Note: the PDK is modified. The flow below ran on IHP SG13G2 with a modified .lib file, in which the cells' delays, pin capacitances and power were randomly rescaled. The results are therefore not those of the original IHP SG13G2. The other PDK files (.lef, .gds, wire RC) are unchanged.

$ cat src/rtl/id_stage_if.sv
// Bundle between the IF/ID register, the ID stage and its consumers.
// Slave is the decode stage; master is whatever feeds and observes it.
interface id_stage_if #(
    parameter int WIDTH = 32
);
    logic [WIDTH-1:0] pc_in;
    logic [31:0]      instruction;
    logic [3:0]       status;
    logic             hazard;
    logic             flush;
    logic             freeze;
    logic             wb_en_in;
    logic [3:0]       wb_dest;
    logic [WIDTH-1:0] wb_value;

    logic [3:0]       src1;
    logic [3:0]       src2;
    logic             two_src;

    logic [WIDTH-1:0] pc_out;
    logic [WIDTH-1:0] val_rn;
    logic [WIDTH-1:0] val_rm;
    logic             wb_en;
    logic             mem_r_en;
    logic             mem_w_en;
    logic             b;
    logic             s;
    logic             imm;
    logic [3:0]       exe_cmd;
    logic [11:0]      shift_operand;
    logic [23:0]      signed_imm_24;
    logic [3:0]       dest;

    modport slave (
        input  pc_in, instruction, status, hazard, flush, freeze,
        input  wb_en_in, wb_dest, wb_value,
        output src1, src2, two_src,
        output pc_out, val_rn, val_rm, wb_en, mem_r_en, mem_w_en,
        output b, s, imm, exe_cmd, shift_operand, signed_imm_24, dest
    );

    modport master (
        output pc_in, instruction, status, hazard, flush, freeze,
        output wb_en_in, wb_dest, wb_value,
        input  src1, src2, two_src,
        input  pc_out, val_rn, val_rm, wb_en, mem_r_en, mem_w_en,
        input  b, s, imm, exe_cmd, shift_operand, signed_imm_24, dest
    );
endinterface

$ cat src/rtl/id_stage.sv
// ARM-style decode stage: register file, control decode, condition
// check and the ID/EX pipeline register with flush/freeze.
module id_stage #(
    parameter int REG_COUNT = 15,
    parameter int WIDTH     = 32
) (
    input  logic       clk,
    input  logic       rst,
    id_stage_if.slave  bus
);
    localparam logic [3:0] PC_IDX = 4'(REG_COUNT);

    logic [WIDTH-1:0] r_regs [0:REG_COUNT-1];

    logic [1:0]  w_mode;
    logic        w_i;
    logic [3:0]  w_opcode;
    logic        w_s_bit;
    logic [3:0]  w_rn;
    logic [3:0]  w_rd;
    logic [3:0]  w_rm;
    logic [3:0]  w_cond;
    logic        w_str;
    logic [3:0]  w_src2;
    logic [WIDTH-1:0] w_val_rn;
    logic [WIDTH-1:0] w_val_rm;

    logic        w_n, w_z, w_c, w_v;
    logic        w_cond_ok;
    logic        w_bubble;

    logic        w_wb_en;
    logic        w_mem_r;
    logic        w_mem_w;
    logic        w_b;
    logic        w_s;
    logic        w_imm;
    logic [3:0]  w_cmd;

    assign w_cond   = bus.instruction[31:28];
    assign w_mode   = bus.instruction[27:26];
    assign w_i      = bus.instruction[25];
    assign w_opcode = bus.instruction[24:21];
    assign w_s_bit  = bus.instruction[20];
    assign w_rn     = bus.instruction[19:16];
    assign w_rd     = bus.instruction[15:12];
    assign w_rm     = bus.instruction[3:0];

    // Bit 20 doubles as the L bit for memory instructions.
    assign w_str  = (w_mode == 2'b01) && !w_s_bit;
    assign w_src2 = w_str ? w_rd : w_rm;

    assign bus.src1    = w_rn;
    assign bus.src2    = w_src2;
    assign bus.two_src = w_str || ((w_mode == 2'b00) && !w_i);

    always_ff @(posedge clk) begin
        if (rst) begin
            for (int k = 0; k < REG_COUNT; k++) begin
                r_regs[k] <= '0;
            end
        end else if (bus.wb_en_in && bus.wb_dest < PC_IDX) begin
            r_regs[bus.wb_dest] <= bus.wb_value;
        end
    end

    // Index 15 is the pc; a pending writeback bypasses the array.
    always_comb begin
        w_val_rn = '0;
        if (w_rn == PC_IDX) begin
            w_val_rn = bus.pc_in;
        end else if (bus.wb_en_in && bus.wb_dest == w_rn) begin
            w_val_rn = bus.wb_value;
        end else begin
            w_val_rn = r_regs[w_rn];
        end
    end

    always_comb begin
        w_val_rm = '0;
        if (w_src2 == PC_IDX) begin
            w_val_rm = bus.pc_in;
        end else if (bus.wb_en_in && bus.wb_dest == w_src2) begin
            w_val_rm = bus.wb_value;
        end else begin
            w_val_rm = r_regs[w_src2];
        end
    end

    assign {w_n, w_z, w_c, w_v} = bus.status;

    always_comb begin
        w_cond_ok = 1'b0;
        unique case (w_cond)
            4'b0000: w_cond_ok = w_z;
            4'b0001: w_cond_ok = !w_z;
            4'b0010: w_cond_ok = w_c;
            4'b0011: w_cond_ok = !w_c;
            4'b0100: w_cond_ok = w_n;
            4'b0101: w_cond_ok = !w_n;
            4'b0110: w_cond_ok = w_v;
            4'b0111: w_cond_ok = !w_v;
            4'b1000: w_cond_ok = w_c && !w_z;
            4'b1001: w_cond_ok = !w_c || w_z;
            4'b1010: w_cond_ok = (w_n == w_v);
            4'b1011: w_cond_ok = (w_n != w_v);
            4'b1100: w_cond_ok = !w_z && (w_n == w_v);
            4'b1101: w_cond_ok = w_z || (w_n != w_v);
            4'b1110: w_cond_ok = 1'b1;
            4'b1111: w_cond_ok = 1'b0;
        endcase
    end

    always_comb begin
        w_wb_en = 1'b0;
        w_mem_r = 1'b0;
        w_mem_w = 1'b0;
        w_b     = 1'b0;
        w_s     = 1'b0;
        w_imm   = 1'b0;
        w_cmd   = 4'b0000;
        unique case (w_mode)
            2'b00: begin
                w_s     = w_s_bit;
                w_imm   = w_i;
                w_wb_en = 1'b1;
                unique case (w_opcode)
                    4'b1101: w_cmd = 4'b0001;
                    4'b1111: w_cmd = 4'b1001;
                    4'b0100: w_cmd = 4'b0010;
                    4'b0101: w_cmd = 4'b0011;
                    4'b0010: w_cmd = 4'b0100;
                    4'b0110: w_cmd = 4'b0101;
                    4'b0000: w_cmd = 4'b0110;
                    4'b1100: w_cmd = 4'b0111;
                    4'b0001: w_cmd = 4'b1000;
                    4'b1010: begin
                        w_cmd   = 4'b0100;
                        w_wb_en = 1'b0;
                    end
                    4'b1000: begin
                        w_cmd   = 4'b0110;
                        w_wb_en = 1'b0;
                    end
                    default: begin
                        w_cmd   = 4'b0000;
                        w_wb_en = 1'b0;
                    end
                endcase
            end
            2'b01: begin
                w_cmd   = 4'b0010;
                w_imm   = 1'b1;
                w_mem_r = w_s_bit;
                w_wb_en = w_s_bit;
                w_mem_w = !w_s_bit;
            end
            2'b10: w_b = 1'b1;
            2'b11: ;
        endcase
    end

    assign w_bubble = !w_cond_ok || bus.hazard;

    always_ff @(posedge clk) begin
        if (rst || bus.flush) begin
            bus.pc_out        <= '0;
            bus.val_rn        <= '0;
            bus.val_rm        <= '0;
            bus.wb_en         <= 1'b0;
            bus.mem_r_en      <= 1'b0;
            bus.mem_w_en      <= 1'b0;
            bus.b             <= 1'b0;
            bus.s             <= 1'b0;
            bus.imm           <= 1'b0;
            bus.exe_cmd       <= 4'b0000;
            bus.shift_operand <= '0;
            bus.signed_imm_24 <= '0;
            bus.dest          <= 4'b0000;
        end else if (!bus.freeze) begin
            bus.pc_out        <= bus.pc_in;
            bus.val_rn        <= w_val_rn;
            bus.val_rm        <= w_val_rm;
            bus.wb_en         <= w_wb_en && !w_bubble;
            bus.mem_r_en      <= w_mem_r && !w_bubble;
            bus.mem_w_en      <= w_mem_w && !w_bubble;
            bus.b             <= w_b && !w_bubble;
            bus.s             <= w_s && !w_bubble;
            bus.imm           <= w_imm;
            bus.exe_cmd       <= w_bubble ? 4'b0000 : w_cmd;
            bus.shift_operand <= bus.instruction[11:0];
            bus.signed_imm_24 <= bus.instruction[23:0];
            bus.dest          <= w_rd;
        end
    end
endmodule

$ cat src/flat_wrapper.sv
// flat-port wrapper written by rule: the top's interface ports become plain ports
module id_stage_flat 
#(
    parameter int REG_COUNT = 15,
    parameter int WIDTH     = 32
)
  (clk, rst, bus_pc_in, bus_instruction, bus_status, bus_hazard, bus_flush, bus_freeze, bus_wb_en_in, bus_wb_dest, bus_wb_value, bus_src1, bus_src2, bus_two_src, bus_pc_out, bus_val_rn, bus_val_rm, bus_wb_en, bus_mem_r_en, bus_mem_w_en, bus_b, bus_s, bus_imm, bus_exe_cmd, bus_shift_operand, bus_signed_imm_24, bus_dest);
  id_stage_if #(.WIDTH(WIDTH)) bus_i ();
  input  logic clk;
  input  logic rst;
  input wire logic [$bits(bus_i.pc_in)-1:0] bus_pc_in;
  input wire logic [$bits(bus_i.instruction)-1:0] bus_instruction;
  input wire logic [$bits(bus_i.status)-1:0] bus_status;
  input wire logic [$bits(bus_i.hazard)-1:0] bus_hazard;
  input wire logic [$bits(bus_i.flush)-1:0] bus_flush;
  input wire logic [$bits(bus_i.freeze)-1:0] bus_freeze;
  input wire logic [$bits(bus_i.wb_en_in)-1:0] bus_wb_en_in;
  input wire logic [$bits(bus_i.wb_dest)-1:0] bus_wb_dest;
  input wire logic [$bits(bus_i.wb_value)-1:0] bus_wb_value;
  output wire logic [$bits(bus_i.src1)-1:0] bus_src1;
  output wire logic [$bits(bus_i.src2)-1:0] bus_src2;
  output wire logic [$bits(bus_i.two_src)-1:0] bus_two_src;
  output wire logic [$bits(bus_i.pc_out)-1:0] bus_pc_out;
  output wire logic [$bits(bus_i.val_rn)-1:0] bus_val_rn;
  output wire logic [$bits(bus_i.val_rm)-1:0] bus_val_rm;
  output wire logic [$bits(bus_i.wb_en)-1:0] bus_wb_en;
  output wire logic [$bits(bus_i.mem_r_en)-1:0] bus_mem_r_en;
  output wire logic [$bits(bus_i.mem_w_en)-1:0] bus_mem_w_en;
  output wire logic [$bits(bus_i.b)-1:0] bus_b;
  output wire logic [$bits(bus_i.s)-1:0] bus_s;
  output wire logic [$bits(bus_i.imm)-1:0] bus_imm;
  output wire logic [$bits(bus_i.exe_cmd)-1:0] bus_exe_cmd;
  output wire logic [$bits(bus_i.shift_operand)-1:0] bus_shift_operand;
  output wire logic [$bits(bus_i.signed_imm_24)-1:0] bus_signed_imm_24;
  output wire logic [$bits(bus_i.dest)-1:0] bus_dest;
  assign bus_i.pc_in = bus_pc_in;
  assign bus_i.instruction = bus_instruction;
  assign bus_i.status = bus_status;
  assign bus_i.hazard = bus_hazard;
  assign bus_i.flush = bus_flush;
  assign bus_i.freeze = bus_freeze;
  assign bus_i.wb_en_in = bus_wb_en_in;
  assign bus_i.wb_dest = bus_wb_dest;
  assign bus_i.wb_value = bus_wb_value;
  assign bus_src1 = bus_i.src1;
  assign bus_src2 = bus_i.src2;
  assign bus_two_src = bus_i.two_src;
  assign bus_pc_out = bus_i.pc_out;
  assign bus_val_rn = bus_i.val_rn;
  assign bus_val_rm = bus_i.val_rm;
  assign bus_wb_en = bus_i.wb_en;
  assign bus_mem_r_en = bus_i.mem_r_en;
  assign bus_mem_w_en = bus_i.mem_w_en;
  assign bus_b = bus_i.b;
  assign bus_s = bus_i.s;
  assign bus_imm = bus_i.imm;
  assign bus_exe_cmd = bus_i.exe_cmd;
  assign bus_shift_operand = bus_i.shift_operand;
  assign bus_signed_imm_24 = bus_i.signed_imm_24;
  assign bus_dest = bus_i.dest;
  id_stage #(.REG_COUNT(REG_COUNT), .WIDTH(WIDTH)) u_core (.clk(clk), .rst(rst), .bus(bus_i));
endmodule
$ cat config.mk
export PLATFORM = ihp-sg13g2
export DESIGN_NAME = id_stage_flat
export DESIGN_NICKNAME = d
export VERILOG_FILES = /design/src/rtl/id_stage_if.sv /design/src/rtl/id_stage.sv /design/src/flat_wrapper.sv
export SDC_FILE = /design/constraint.sdc
export NUM_CORES = 1
export LEC_CHECK = 0
export ABC_CLOCK_PERIOD_IN_PS = 3020
export BUFFER_PORTS_ARGS = -buffer_cell sg13g2_buf_2
export CORE_MARGIN = 20
export CORE_UTILIZATION = 66
export CTS_CLUSTER_DIAMETER = 200
export CTS_CLUSTER_SIZE = 5
export DETAILED_ROUTE_END_ITERATION = 8
export GPL_ROUTABILITY_DRIVEN = 0
export GPL_TIMING_DRIVEN = 1
export HOLD_SLACK_MARGIN = 0.08
export LIB_FILES = /design/modified/sg13g2_stdcell_typ_1p20V_25C.lib
export MAX_ROUTING_LAYER = Metal4
export PLACE_DENSITY_LB_ADDON = 0.3
export SYNTH_ARGS = -nofsm -noshare
export SYNTH_HDL_FRONTEND = slang
export SYNTH_SLANG_ARGS = --single-unit
$ cat constraint.sdc
create_clock -name clk -period 3.02 [get_ports clk]
set_input_delay 0.151 -clock clk [delete_from_list [all_inputs] [get_ports clk]]
set_output_delay 0.151 -clock clk [all_outputs]
set_load 0.01 [all_outputs]
$ cat ihp-sg13g2_excerpts/config.mk
# Some lines of ihp-sg13g2/config.mk
# The design's config.mk overrides what is set with ?=.
export DONT_USE_CELLS += \
sg13g2_lgcp_1 \
sg13g2_sighold \
sg13g2_slgcp_1 \
sg13g2_dfrbp_2
export IO_PLACER_V ?= Metal2
export IO_PLACER_H ?= Metal3
export CORE_MARGIN ?= 17.5
export PLACE_DENSITY ?= 0.65
export MIN_ROUTING_LAYER    ?= Metal2
export MAX_ROUTING_LAYER    ?= Metal5
$ cat ihp-sg13g2_excerpts/tech.lef
# Some lines of ihp-sg13g2/lef/sg13g2_tech.lef
LAYER Metal1
  TYPE ROUTING ;
  DIRECTION HORIZONTAL ;
  PITCH 0.42 ;
  WIDTH 0.16 ;
END Metal1
LAYER Metal2
  TYPE ROUTING ;
  DIRECTION VERTICAL ;
  PITCH 0.48 ;
  WIDTH 0.20 ;
END Metal2
LAYER Metal3
  TYPE ROUTING ;
  DIRECTION HORIZONTAL ;
  PITCH 0.42 ;
  WIDTH 0.20 ;
END Metal3
LAYER Metal4
  TYPE ROUTING ;
  DIRECTION VERTICAL ;
  PITCH 0.48 ;
  WIDTH 0.20 ;
END Metal4
LAYER Metal5
  TYPE ROUTING ;
  DIRECTION HORIZONTAL ;
  PITCH 0.42 ;
  WIDTH 0.20 ;
END Metal5
# Some lines of ihp-sg13g2/lef/sg13g2_stdcell.lef
SITE CoreSite
  CLASS CORE ;
  SIZE 0.48 BY 3.78 ;
END CoreSite
$ cat ihp-sg13g2_excerpts/setRC.tcl
# Some lines of ihp-sg13g2/setRC.tcl
# Resistance in kohm and capacitance in pF, per um of wire. Final timing uses extracted values instead.
set_layer_rc -layer Metal2 -resistance 2.53519E-03 -capacitance 1.69121E-04
set_layer_rc -layer Metal3 -resistance 1.54329E-03 -capacitance 1.82832E-04
set_layer_rc -layer Metal4 -resistance 6.31424E-04 -capacitance 1.66454E-04
set_layer_rc -layer Metal5 -resistance 6.84051E-04 -capacitance 8.57431E-05
set_wire_rc -signal -resistance 2.07259E-03 -capacitance 1.73072E-04
set_wire_rc -clock -resistance 2.48603E-03 -capacitance 1.44812E-04
$ cat ihp-sg13g2_excerpts/modified/cells.lib
/* Modified .lib (not the original IHP SG13G2 values) */
/* Excerpt of the modified library that the flow read. Cells: for some kinds of gate, the type with
   the most total area after synthesis of run 1. It also covers part of the worst setup path after
   layout of run 1. Delay tables are given for some arcs of that path, cut to the rows and columns
   near its slews and loads. Of an arc's conditions, only those that set its delay on the path are
   kept. The other tables are samples, cut to their first index points. Other cells, attributes and
   tables are omitted. */
/* /design/modified/sg13g2_stdcell_typ_1p20V_25C.lib (modified) */
library (sg13g2_stdcell_typ_1p20V_25C) {
  delay_model : table_lookup;
  capacitive_load_unit (1,pf);
  leakage_power_unit : "1pW";
  time_unit : "1ns";
  voltage_unit : "1V";
  nom_voltage : 1.2;
  power_lut_template (POWER_7x7ds1) {
    variable_1 : input_transition_time;
    variable_2 : total_output_net_capacitance;
  }
  lu_table_template (TIMING_DELAY_7x7ds1) {
    variable_1 : input_net_transition;
    variable_2 : total_output_net_capacitance;
  }
  power_lut_template (passive_POWER_7x1ds1) {
    variable_1 : input_transition_time;
  }
  cell (sg13g2_a221oi_1) {
    area : 14.5152;
    cell_leakage_power : 116.813;
    pin (Y) {
      direction : "output";
      function : "!((A1*A2)+(B1*B2)+C1)";
      timing () {
        related_pin : "A1";
        timing_sense : negative_unate;
        timing_type : combinational;
        cell_rise (TIMING_DELAY_7x7ds1) {
          index_1 ("0.0186, 0.0966");
          index_2 ("0.001, 0.0234");
          values ( \
            "0.0918394, 0.264321", \
            "0.116218, 0.290508" \
          );
        }
      }
    }
    pin (A1) {
      direction : "input";
      capacitance : 0.00261056;
    }
    pin (A2) {
      direction : "input";
      capacitance : 0.00264217;
    }
    pin (B1) {
      direction : "input";
      capacitance : 0.00257359;
    }
    pin (B2) {
      direction : "input";
      capacitance : 0.00265812;
    }
    pin (C1) {
      direction : "input";
      capacitance : 0.00251319;
    }
  }
  cell (sg13g2_and2_1) {
    area : 9.072;
    cell_leakage_power : 112.84;
    pin (X) {
      direction : "output";
      function : "(A*B)";
      timing () {
        related_pin : "A";
        timing_sense : positive_unate;
        timing_type : combinational;
        cell_rise (TIMING_DELAY_7x7ds1) {
          index_1 ("0.0186, 0.0966");
          index_2 ("0.001, 0.0234, 0.039");
          values ( \
            "0.0430934, 0.0878033, 0.11621", \
            "0.0640167, 0.109359, 0.137717" \
          );
        }
      }
    }
    pin (A) {
      direction : "input";
      capacitance : 0.00203405;
    }
    pin (B) {
      direction : "input";
      capacitance : 0.0020289;
    }
  }
  cell (sg13g2_buf_1) {
    area : 7.2576;
    cell_leakage_power : 132.38;
    pin (X) {
      direction : "output";
      function : "A";
    }
    pin (A) {
      direction : "input";
      capacitance : 0.00210495;
    }
  }
  cell (sg13g2_buf_2) {
    area : 9.072;
    pin (X) {
      direction : "output";
      function : "A";
      timing () {
        related_pin : "A";
        timing_sense : positive_unate;
        timing_type : combinational;
        cell_fall (TIMING_DELAY_7x7ds1) {
          index_1 ("0.0186, 0.0966");
          index_2 ("0.0468, 0.078, 0.1296");
          values ( \
            "0.0784435, 0.100932, 0.137718", \
            "0.102495, 0.125038, 0.161802" \
          );
        }
      }
    }
    pin (A) {
      direction : "input";
      capacitance : 0.00243591;
    }
  }
  cell (sg13g2_dfrbpq_1) {
    area : 48.9888;
    cell_leakage_power : 367.572;
    pin (Q) {
      direction : "output";
      function : "IQ";
      timing () {
        related_pin : "CLK";
        timing_sense : non_unate;
        timing_type : rising_edge;
        cell_rise (TIMING_DELAY_7x7ds1) {
          index_1 ("0.0186, 0.0966, 0.174");
          index_2 ("0.001, 0.0234, 0.039");
          values ( \
            "0.126613, 0.17946, 0.214546", \
            "0.157045, 0.210359, 0.245539", \
            "0.177837, 0.231053, 0.266224" \
          );
        }
      }
    }
    pin (CLK) {
      direction : "input";
      capacitance : 0.00243732;
      internal_power () {
        rise_power (passive_POWER_7x1ds1) {
          index_1 ("0.0186, 0.0966");
          values ( \
            "0.00983165, 0.00948784" \
          );
        }
      }
    }
    pin (D) {
      direction : "input";
      capacitance : 0.00124927;
    }
    pin (RESET_B) {
      direction : "input";
      capacitance : 0.00447626;
    }
    ff (IQ,IQN) {
      clear : "RESET_B'";
      clocked_on : "CLK";
      next_state : "D";
    }
  }
  cell (sg13g2_inv_1) {
    area : 5.4432;
    cell_leakage_power : 61.1131;
    pin (Y) {
      direction : "output";
      function : "!(A)";
      timing () {
        related_pin : "A";
        timing_sense : negative_unate;
        timing_type : combinational;
        cell_fall (TIMING_DELAY_7x7ds1) {
          index_1 ("0.0186, 0.0966");
          index_2 ("0.001, 0.0234, 0.039");
          values ( \
            "0.0137198, 0.0497823, 0.0735595", \
            "0.0273821, 0.0813165, 0.107283" \
          );
        }
      }
    }
    pin (A) {
      direction : "input";
      capacitance : 0.00335492;
    }
  }
  cell (sg13g2_mux4_1) {
    area : 38.1024;
    cell_leakage_power : 548.67;
    pin (X) {
      direction : "output";
      function : "(A0*(!S0*!S1))+(A1*(S0*!S1))+(A2*(!S0*S1))+(A3*(S0*S1))";
      timing () {
        related_pin : "A0";
        timing_sense : positive_unate;
        timing_type : combinational;
        cell_rise (TIMING_DELAY_7x7ds1) {
          index_1 ("0.0186, 0.0966");
          index_2 ("0.001, 0.0234, 0.039");
          values ( \
            "0.101745, 0.16071, 0.193985", \
            "0.12613, 0.185195, 0.218483" \
          );
        }
      }
      internal_power () {
        related_pin : "S1";
        rise_power (POWER_7x7ds1) {
          index_1 ("0.0186, 0.0966, 0.174");
          index_2 ("0.001, 0.0234");
          values ( \
            "0.0075852, 0.00789038", \
            "0.00788447, 0.00825412", \
            "0.00816186, 0.00844144" \
          );
        }
      }
    }
    pin (A0) {
      direction : "input";
      capacitance : 0.00233722;
    }
    pin (A1) {
      direction : "input";
      capacitance : 0.00231818;
    }
    pin (A2) {
      direction : "input";
      capacitance : 0.00233608;
    }
    pin (A3) {
      direction : "input";
      capacitance : 0.00238796;
    }
    pin (S0) {
      direction : "input";
      capacitance : 0.00692898;
    }
    pin (S1) {
      direction : "input";
      capacitance : 0.00421516;
    }
  }
  cell (sg13g2_nand2_1) {
    area : 7.2576;
    pin (Y) {
      direction : "output";
      function : "!(A*B)";
      timing () {
        related_pin : "B";
        timing_sense : negative_unate;
        timing_type : combinational;
        cell_fall (TIMING_DELAY_7x7ds1) {
          index_1 ("0.0966, 0.174");
          index_2 ("0.001, 0.0234");
          values ( \
            "0.0334289, 0.0924336", \
            "0.0414239, 0.109961" \
          );
        }
      }
    }
    pin (A) {
      direction : "input";
      capacitance : 0.00317452;
    }
    pin (B) {
      direction : "input";
      capacitance : 0.00327593;
    }
  }
  cell (sg13g2_nand2b_1) {
    area : 9.072;
    cell_leakage_power : 113.184;
    pin (Y) {
      direction : "output";
      function : "!(!A_N*B)";
    }
    pin (A_N) {
      direction : "input";
      capacitance : 0.0024664;
    }
    pin (B) {
      direction : "input";
      capacitance : 0.00332791;
    }
  }
  cell (sg13g2_nor2_1) {
    area : 7.2576;
    cell_leakage_power : 121.068;
    pin (Y) {
      direction : "output";
      function : "!(A+B)";
    }
    pin (A) {
      direction : "input";
      capacitance : 0.00282783;
    }
    pin (B) {
      direction : "input";
      capacitance : 0.00271473;
    }
  }
  cell (sg13g2_nor3_1) {
    area : 9.072;
    pin (Y) {
      direction : "output";
      function : "!(A+B+C)";
      timing () {
        related_pin : "C";
        timing_sense : negative_unate;
        timing_type : combinational;
        cell_rise (TIMING_DELAY_7x7ds1) {
          index_1 ("0.0186, 0.0966");
          index_2 ("0.0648, 0.108");
          values ( \
            "0.56245, 0.905812", \
            "0.590271, 0.934952" \
          );
        }
      }
    }
    pin (A) {
      direction : "input";
      capacitance : 0.00280021;
    }
    pin (B) {
      direction : "input";
      capacitance : 0.0028107;
    }
    pin (C) {
      direction : "input";
      capacitance : 0.00269585;
    }
  }
  cell (sg13g2_o21ai_1) {
    area : 9.072;
    cell_leakage_power : 121.574;
    pin (Y) {
      direction : "output";
      function : "!((A1+A2)*B1)";
      timing () {
        related_pin : "B1";
        timing_sense : negative_unate;
        timing_type : combinational;
        when : "(!A1 * A2)";
        cell_rise (TIMING_DELAY_7x7ds1) {
          index_1 ("0.0186, 0.0966, 0.174");
          index_2 ("0.001, 0.0234");
          values ( \
            "0.0154647, 0.0612792", \
            "0.0294953, 0.086881", \
            "0.0368823, 0.108235" \
          );
        }
      }
      internal_power () {
        related_pin : "B1";
        rise_power (POWER_7x7ds1) {
          index_1 ("0.0186, 0.0966, 0.174");
          index_2 ("0.001, 0.0234, 0.039");
          values ( \
            "0.00115651, 0.00150723, 0.00150202", \
            "0.00105178, 0.00134604, 0.00137266", \
            "0.00115304, 0.00124726, 0.00134038" \
          );
        }
      }
    }
    pin (A1) {
      direction : "input";
      capacitance : 0.00350641;
    }
    pin (A2) {
      direction : "input";
      capacitance : 0.00347422;
    }
    pin (B1) {
      direction : "input";
      capacitance : 0.00333802;
    }
  }
  cell (sg13g2_or3_1) {
    area : 12.7008;
    cell_leakage_power : 174.35;
    pin (X) {
      direction : "output";
      function : "(A+B+C)";
      timing () {
        related_pin : "A";
        timing_sense : positive_unate;
        timing_type : combinational;
        cell_rise (TIMING_DELAY_7x7ds1) {
          index_1 ("0.0186, 0.0966, 0.174");
          index_2 ("0.001, 0.0234");
          values ( \
            "0.0522907, 0.10708", \
            "0.085408, 0.140516", \
            "0.107924, 0.163916" \
          );
        }
      }
    }
    pin (A) {
      direction : "input";
      capacitance : 0.00285365;
    }
    pin (B) {
      direction : "input";
      capacitance : 0.00278039;
    }
    pin (C) {
      direction : "input";
      capacitance : 0.00264339;
    }
  }
  cell (sg13g2_tiehi) {
    area : 7.2576;
    cell_leakage_power : 80.7119;
    pin (L_HI) {
      direction : "output";
      function : "1";
    }
  }
  cell (sg13g2_xnor2_1) {
    area : 14.5152;
    cell_leakage_power : 288.255;
    pin (Y) {
      direction : "output";
      function : "!(A^B)";
      timing () {
        related_pin : "A";
        timing_sense : non_unate;
        timing_type : combinational;
        cell_rise (TIMING_DELAY_7x7ds1) {
          index_1 ("0.0186, 0.0966");
          index_2 ("0.001, 0.0234");
          values ( \
            "0.0320937, 0.109985", \
            "0.0483433, 0.128964" \
          );
        }
      }
    }
    pin (A) {
      direction : "input";
      capacitance : 0.004385;
    }
    pin (B) {
      direction : "input";
      capacitance : 0.00396888;
    }
  }
}
Results with the modified .lib:
# After elaboration in Yosys (flattened, before gate mapping)

Memory sizes are Yosys's and may differ from the RTL's.
Index checks and enable logic that the tools add are counted.

Register bits after elaboration: 146
Bits in writable memories: 480
Input port bits: 110
Output and inout bits: 155
Memories kept: 1

Memories:

| memory        | depth | width | read ports | clocked after memory_dff | wr ports | line           | RTL |
|---|---|---|---|---|---|---|---|
| u_core.r_regs | 15    | 32    | 2          | 0                        | 15       | id_stage.sv:13 | `logic [WIDTH-1:0] r_regs [0:REG_COUNT-1];` |

Magnitude comparators: 1
Equality and inequality tests: 33
Multiplexer cells: 24
Reductions and logical operators: 32

Operator list:

| operator           | number |
|---|---|
| $mux 32            | 5 |
| $eq 4x4->1 const B | 15 |
| $pmux 4 s9         | 1 |
| $reduce_or 32->1   | 1 |
| $eq 4x3->1 const B | 7 |
| $pmux 1 s16        | 1 |
| $eq 4x2->1 const B | 3 |
| $logic_and 1x1->1  | 12 |
| $mux 4             | 3 |
| $mux 1             | 11 |
| $reduce_or 9->1    | 1 |
| $eq 4x1->1 const B | 2 |
| $eq 4x4->1         | 2 |
| $logic_not 1->1    | 8 |
| $logic_not 4->1    | 2 |
| $pmux 4 s2         | 1 |
| $logic_or 1x1->1   | 5 |
| $lt 4x4->1 const B | 1 |
| $pmux 1 s2         | 2 |
| $reduce_or 2->1    | 2 |
| $eq 2x1->1 const B | 1 |
| $eq 2x2->1 const B | 1 |
| $logic_not 2->1    | 1 |
| $eq 1x1->1         | 1 |
| $ne 1x1->1         | 1 |

# Depth between registers and ports, before layout

Gate-level depths: netlist of run 1.

Word-level depth: 7
Depth in mapped cells: 15

# Least setup slack after synthesis of run 1

Ideal clock, no wire load.

Path kind: in2reg
Start point: input bus_instruction[26]
End point: register u_core.bus.val_rm[28] (netlist name)
Data arrival time: 1016 ps
Data required time: 2924 ps
Slack: 1908 ps
Stages: 14
Cells stage by stage: buf_16 nor2b_2 buf_8 and2_1 buf_2 nor2_2 buf_4 inv_1 buf_8 buf_8 mux4_1 or2_1 a221oi_1 o21ai_1

Cells in the longest elaborated chain, start to end: 7

RTL lines:

| item                                                                  | line               | RTL |
|---|---|---|
| start, declared                                                       | flat_wrapper.sv:12 | `input wire logic [$bits(bus_i.instruction)-1:0] bus_instruction;` |
| $eq 2x1->1 *                                                          | id_stage.sv:50     | `assign w_str = (w_mode == 2'b01) && !w_s_bit;` |
| $logic_and 1x1->1 *                                                   | id_stage.sv:50     |  |
| $mux 4 *                                                              | id_stage.sv:51     | `assign w_src2 = w_str ? w_rd : w_rm;` |
| parallel branches: the longest is 3 deep, another holds $mem_v2 15x32 | -                  |  |
| $mux 32 *                                                             | id_stage.sv:81     | `if (w_src2 == PC_IDX) begin` |

Every way passes the cells marked *.
A chain may end at the register's enable or synchronous reset.

# Use of the excerpt's cells after synthesis of run 1

Cells by type:

| cell type        | number | area of all instances (µm²) |
|---|---|---|
| dfrbpq_1         | 610    | 29883.2 |
| mux4_1           | 175    | 6667.9 |
| o21ai_1          | 693    | 6286.9 |
| nand2b_1         | 559    | 5071.2 |
| nand2_1          | 644    | 4673.9 |
| buf_1            | 476    | 3454.6 |
| a221oi_1         | 140    | 2032.1 |
| nor2_1           | 130    | 943.5 |
| buf_2            | 100    | 907.2 |
| and2_1           | 33     | 299.4 |
| or3_1            | 23     | 292.1 |
| inv_1            | 52     | 283.0 |
| nor3_1           | 24     | 217.7 |
| xnor2_1          | 4      | 58.1 |
| tiehi            | 1      | 7.3 |
| other types (25) | 622    | 7817.7 |
| total            | 4286   | 68895.8 |

# Slew, load and delay along the final worst setup path of run 1

With extracted wires. A load is pins plus wire; the timer also models wire resistance, so a delay can differ from the table's value at that load.

Path kind: in2reg
Input arrival: 0.1510 ns

Arcs:

| cell type     | pins  | transitions | wire delay to the input (ns) | slew at the input (ns) | output load (pF) | arc delay (ns) | output arrival (ns) |
|---|---|---|---|---|---|---|---|
| dlygate4sd3_1 | A->X  | fall->fall  | 0.0001                       | 0.0002                 | 0.0109           | 0.2452         | 0.3963 |
| buf_2         | A->X  | fall->fall  | 0.0002                       | 0.0385                 | 0.0615           | 0.0934         | 0.4899 |
| buf_1         | A->X  | fall->fall  | 0.0024                       | 0.0661                 | 0.0706           | 0.1479         | 0.6402 |
| nor2b_1       | A->Y  | fall->rise  | 0.0038                       | 0.1424                 | 0.0133           | 0.1381         | 0.7821 |
| nand2_1       | B->Y  | rise->fall  | 0.0000                       | 0.1273                 | 0.0046           | 0.0465         | 0.8287 |
| nor2_1        | B->Y  | fall->rise  | 0.0000                       | 0.0292                 | 0.0042           | 0.0527         | 0.8815 |
| inv_1         | A->Y  | rise->fall  | 0.0000                       | 0.0535                 | 0.0137           | 0.0448         | 0.9263 |
| nor3_1        | C->Y  | fall->rise  | 0.0001                       | 0.0372                 | 0.0887           | 0.7582         | 1.6845 |
| buf_1         | A->X  | rise->rise  | 0.0013                       | 1.0072                 | 0.0385           | 0.2106         | 1.8964 |
| buf_4         | A->X  | rise->rise  | 0.0011                       | 0.1075                 | 0.0495           | 0.1001         | 1.9976 |
| buf_1         | A->X  | rise->rise  | 0.0010                       | 0.0423                 | 0.0593           | 0.1435         | 2.1421 |
| nand2_1       | B->Y  | rise->fall  | 0.0022                       | 0.1574                 | 0.0046           | 0.0503         | 2.1946 |
| o21ai_1       | B1->Y | fall->rise  | 0.0000                       | 0.0295                 | 0.0049           | 0.0256         | 2.2202 |
| dlygate4sd3_1 | A->X  | rise->rise  | 0.0000                       | 0.0529                 | 0.0054           | 0.2422         | 2.4624 |

Data arrival time: 2.4625 ns
Data required time: 3.1633 ns
Slack: 0.7008 ns

Results with the modified .lib:
==> metrics, run 1 <==
critical path data required time 3.16 ns; Avg WL per Cell 40.2 um; clock latency on the worst-skew pair 0.24 ns; most common cell in the synthesized netlist o21ai_1; H-tree depth 5; Clk pwr share 0.500; Max Clk Rate 0.431 GHz; DP Area 0.0745 sq mm; CP max FO 8; Sink Count 610; Hold Fails Final Rpt 0; Root Buffer buf_16; Final setup viols 0; failing checks fanout limit; fin crit share 0.768; Iter 0 DRT Violations 4863; # port buffers 264; total chip power 23.7 mW; share of cells above drive strength 1 0.0892; total grt overflow 0; DIE AREA 0.132 sq mm; maxcap violations 0; Non-Filler Cell Area, Final 0.0837 sq mm; Max Root-Sink Buffers 4; Net Sw Frac 0.188; primary flip-flop cell chosen by synthesis mapping dfrbpq_1; starting density of the core 0.673; Worst Hold Class in2reg; pins over their fanout limit 1; DRC Markers 0; total CTS buffers 171; synthesized area per cell 16.1 sq um; synth cell count leaders o21ai_1, nand2_1, dfrbpq_1; Initial DRT Pass Iterations 6; gr usage total 0.282; Netlist cell types 40; leak pwr 2190 nW; Clk pin slew, worst setup/hold paths 0.01 ns; RSZ-0062 raised after global routing false; crit path capture type register; #FFs+latches synth 610; sw power 4.45 mW; first-pass GRT wire length 309 mm; final wirelength 216 mm; cell count after synthesis 4286; synth warn 2; Worst Path Arrival 2.46 ns; Cell Rows 84; Gate power share 0.077; post-synthesis sequential area ratio 0.434; Peak VDD IR 6700 uV; Pins Over Slew Limit 0; TNS Setup 0 ns; synth-to-layout area growth 21.5%; status finished with violations; Ports 265; largest net degree at the start of global routing 17; Die Wd 363 um; post-CTS setup buffer count 0; Flop pwr share 0.422; slew margin rel. 0.598; Least-Margin Pin Slew 1.01 ns; Core Area 0.102 sq mm; post-synth top area share 0.434; detailed placement HPWL 148 mm; vias in the first global route 36900; PwrDens 284 mW/mm^2; WS Path Type in2reg; top post-synthesis cells by area dfrbpq_1, mux4_1, o21ai_1, nand2b_1, nand2_1; Vias/cell 7.47; Vias 40100; CTS tree done; Tmin final 2.32 ns; Mapped Area 0.0689 sq mm; antenna-violating nets left 0; type of origin of the critical path input pin; Yosys top cell by area dfrbpq_1; Well Taps 0; Clock Skews 0.0130 ns; P_int 19.3 mW; layout net count 5466; die height 363 um; initial antenna violation count 5
stage by stage:
stage	hold slack (ns)	worst slack, ns	std cells	util
6_report	0.124	0.701	5365	0.818
5_1_grt	0.0834	0.783	5365	0.818
4_1_cts	0.0817	0.935	5360	0.817
3_5_place_dp	0.199	1.01	5114	0.728
3_3_place_gp	0.197	1.05	5114	0.728
2_1_floorplan	0.204	1.91	4895	-
worst max-delay path, cell delays in order:
cell           delay, ns
dlygate4sd3_1       0.25
buf_2               0.09
buf_1               0.15
nor2b_1             0.14
nand2_1             0.05
nor2_1              0.05
inv_1               0.04
nor3_1              0.76
buf_1               0.21
buf_4               0.10
buf_1               0.14
nand2_1             0.05
o21ai_1             0.03
dlygate4sd3_1       0.24
sequential cells by signal, indices dropped and copies added (netlist names):
register	cells
u_core.r_regs	480
u_core.bus.imm	1
u_core.bus.val_rm	32
u_core.bus.dest	3
u_core.bus.mem_r_en	1
u_core.bus.b	1
u_core.bus.s	1
u_core.bus.mem_w_en	1
u_core.bus.val_rn	32
u_core.bus.pc_out	32
u_core.bus.signed_imm_24	21
u_core.bus.wb_en	1
u_core.bus.exe_cmd	4
final cells by class:
cell class | instances | area [sq um]
flip-flops and latches | 610 | 29900
diodes | 5 | 27.2
repair buffers | 919 | 7790
multi-input cells | 2987 | 33200
tie cells | 610 | 4430
fillers | 3406 | 18700
inverters | 57 | 330
clock buffers | 177 | 8030
final timing paths:
check                                          start               endpoint  slack, ns  cells after the start
worst max-delay path                             rst   u_core.r_regs[4][19]       0.70                     14
worst min-delay path                bus_wb_value[31]  u_core.bus.val_rm[31]       0.12                      4
worst max register to register  u_core.r_regs[5][30]  u_core.bus.val_rn[30]       1.91                      6
worst min register to register   u_core.r_regs[2][1]    u_core.r_regs[2][1]       0.22                      2
power groups by stage:
stage	combinational, mW	sequential (mW)	clock (mW)
floorplan	1.16	10.0	0
global placement	1.59	10.0	0
detailed placement	1.62	10.1	0
CTS	1.71	10.0	11.7
global route	1.90	10.0	12.1
finish	1.84	10.0	11.9
kinds of logic (layout without fill, tap and decap cells):
group / Yosys count / count (layout) / share of synthesized area
flip-flops: 610 / 610 / 0.434
AND/OR/NAND/NOR: 1619 / 1619 / 0.202
other: 1 / 615 / 0.000105
AO/OA/AOI/OAI: 1097 / 1097 / 0.159
buffers and inverters: 688 / 1153 / 0.0837
XOR/XNOR: 8 / 8 / 0.00169
multiplexers: 263 / 263 / 0.120
repair_timing:
item | CTS | global route
hold endpoints to repair | 121 | 0
gates resized for setup | 0 | 0
hold buffers | 69 | 0
layout by cell type, fill, tap and decap left out, types with 7 or more instances in the layout:
master,netlist,routed
a21o_1,21,21
a21oi_1,168,168
a21oi_2,12,12
a221oi_1,140,140
a22oi_1,63,63
and2_1,33,33
and3_1,12,12
buf_1,476,581
buf_16,3,177
buf_2,100,268
dfrbpq_1,610,610
dlygate4sd3_1,0,69
inv_1,52,52
mux2_1,88,88
mux4_1,175,175
nand2_1,644,644
nand2b_1,559,559
nand3_1,24,24
nand3b_1,55,55
nand4_1,72,72
nor2_1,130,130
nor2b_1,10,10
nor3_1,24,24
o21ai_1,693,693
or2_1,7,7
or3_1,23,23
tiehi,1,610
layer usage:
layer / wire [um] / vias up / global-route usage
Metal4: 30500 / 0 / 0.0320
Metal2: 89100 / 18900 / 0.483
Metal5: 0 / - / -
Metal3: 96000 / 4072 / 0.321
Metal1: - / 17100 / -
No activity file was read; power rests on OpenSTA's default activity.
==> run 2: changes to the inputs <==
--- a/config.mk
+++ b/config.mk
@@ -5,10 +5,10 @@
 export SDC_FILE = /design/constraint.sdc
 export NUM_CORES = 1
 export LEC_CHECK = 0
-export ABC_CLOCK_PERIOD_IN_PS = 3020
+export ABC_CLOCK_PERIOD_IN_PS = 2000
 export BUFFER_PORTS_ARGS = -buffer_cell sg13g2_buf_2
 export CORE_MARGIN = 20
-export CORE_UTILIZATION = 66
+export CORE_UTILIZATION = 55
 export CTS_CLUSTER_DIAMETER = 200
 export CTS_CLUSTER_SIZE = 5
 export DETAILED_ROUTE_END_ITERATION = 8
==> constraint.sdc (replaced) <==
create_clock -name clk -period 2 [get_ports clk]
set_input_delay 0.1 -clock clk [delete_from_list [all_inputs] [get_ports clk]]
set_output_delay 0.1 -clock clk [all_outputs]
set_load 0.01 [all_outputs]
Results with the modified .lib:
==> run 2 against run 1 <==
Compared with the run above:
- the run still ends with fanout limit unresolved
- combinational power grew 51%
- clock power increased by 50%
- critical path depth grew 1
- final area is 1.2% higher
- sequential cell count stayed put
- clock skew is 0.012 ns higher
- first-iteration DRC count shrank 29%
- power grew 50%
- critical path type unchanged
==> metrics, run 2 (same netlist as run 1, synthesis figures left out) <==
gr usage total 0.226; initial antenna violation count 5; Least-Margin Pin Slew 0.667 ns; clock latency on the worst-skew pair 0.25 ns; # port buffers 264; Top delay family on crit path buffers and inverters; Critical Path Source bus_instruction[26]; Worst Path Arrival 2.14 ns; CP Cell Sequence dlygate4sd3_1, buf_2, nor2b_2, buf_1, buf_1, a21oi_1, nor4_2, and4_1, buf_1, buf_1, nand3b_1, o21ai_1, dlygate4sd3_1, a221oi_1, dlygate4sd3_1; critical path data required time 2.15 ns; type of origin of the critical path input pin; Core Area 0.123 sq mm; Hold Fails Final Rpt 0; starting density of the core 0.560; total CTS buffers 171; Max Root-Sink Buffers 4; Ports 265; vias in the first global route 35600; post-CTS setup buffer count 0; Die Wd 394 um; Iter 0 DRT Violations 3468; Final setup viols 0; Worst path depth 15; DIE AREA 0.155 sq mm; CTS tree done; total chip power 35.7 mW; largest net degree at the start of global routing 17; fin crit share 0.995; most common cell after layout, fill and taps aside o21ai_1; Slowest cell on crit path dlygate4sd3_1; status finished with violations; PwrDens 421 mW/mm^2; max FFs per register 480; r2r worst-path depth 7; Clock Skews 0.0250 ns; Util after Layout 0.689; Root Buffer buf_16; Vias 37600; total grt overflow 0; Well Taps 0; CP peak stage delay 0.26 ns; hold_ws 0.167 ns; leak pwr 3780 nW; Crit path top cell by count buf_1; Avg WL per Cell 37.2 um; detailed placement HPWL 151 mm; share of cells above drive strength 1 0.0973; WS Path Type in2reg; Buffers & Inverters on Critical Path 8; Sink Count 610; Vias/cell 6.91; die height 394 um; Peak VDD IR 14800 uV; Worst Hold Class in2reg; crit path capture type register; CP endpoint u_core.bus.val_rm[7]; failing checks fanout limit; final wirelength 202 mm; Max Clk Rate 0.503 GHz; Tmin final 1.99 ns; layout net count 5545; Pins Over Slew Limit 0; TNS Setup 0 ns; Most flops, register u_core.r_regs; RR Startpoint u_core.r_regs[5][6]; R2R setup slack 0.82 ns; Worst R2R End u_core.bus.val_rn[6]; first-pass GRT wire length 292 mm; Clk pin slew, worst setup/hold paths 0.01 ns; Cell Rows 92; synth-to-layout area growth 23.0%; CP max FO 8; dpl cells 5158; Initial DRT Pass Iterations 7; final cell count without fillers 5442; antenna-violating nets left 0; H-tree depth 5; most frequent cells in the layout o21ai_1, nand2_1, dfrbpq_1, tiehi, buf_1; FILL cells 5449; DRC Markers 0; RSZ-0062 raised after global routing false; maxcap violations 0; slew margin rel. 0.734; pins over their fanout limit 1
==> run 2: through the flow <==
stage	instance area (sq um)	setup WS, ns
final	84800	0.0102
after CTS	84700	0.156
after global routing	84800	0.0348
after global placement	75000	0.307
after floorplan	73300	0.939
after detailed placement	75000	0.303
==> run 2: per-layer routing <==
| metal | routed length (um) | vias to the layer above | GRT usage |
|---|---|---|---|
| Metal1 | - | 17200 | - |
| Metal2 | 88700 | 17900 | 0.382 |
| Metal3 | 95800 | 2532 | 0.276 |
| Metal4 | 17700 | 0 | 0.00704 |
| Metal5 | 0 | - | - |
==> run 2: how the worst min path moves through the flow <==
stage	startpoint	to	depth (start not counted)
4_1_cts	bus_wb_en_in	u_core.r_regs[2][15]	7
3_3_place_gp	u_core.bus.b	u_core.bus.b	2
5_1_grt	bus_wb_en_in	u_core.r_regs[2][15]	7
2_1_floorplan	bus_pc_in[0]	u_core.bus.pc_out[0]	2
6_report	bus_instruction[28]	u_core.bus.mem_w_en	5
3_5_place_dp	u_core.bus.wb_en	u_core.bus.wb_en	2
==> run 2: power by group <==
part	internal, mW	switching, mW	total (mW)
combinational	1.17	1.60	2.77
clock	13.0	4.76	17.8
sequential	15.0	0.122	15.1
total	29.2	6.48	35.7
==> run 2: cell type report <==
class / count / area, sq um / share of cell area
tie: 610 / 4430 / 0.0522
antenna: 3 / 16.3 / 0.000193
multi-input combinational: 2987 / 33200 / 0.392
timing repair buffer: 998 / 8830 / 0.104
clock buffer: 177 / 8030 / 0.0947
sequential: 610 / 29900 / 0.353
inverter: 57 / 330 / 0.00390
==> run 2: timing repair <==
action,4_1_cts,5_1_grt
hold buffers,104,0
hold endpoints to repair,292,0
setup endpoints to repair,0,0
gates resized for setup,0,0
==> run 2: worst min-delay path: stages <==
cell,delay (ns)
buf_2,0.04
inv_1,0.03
o21ai_1,0.04
nand4_1,0.11
o21ai_1,0.04
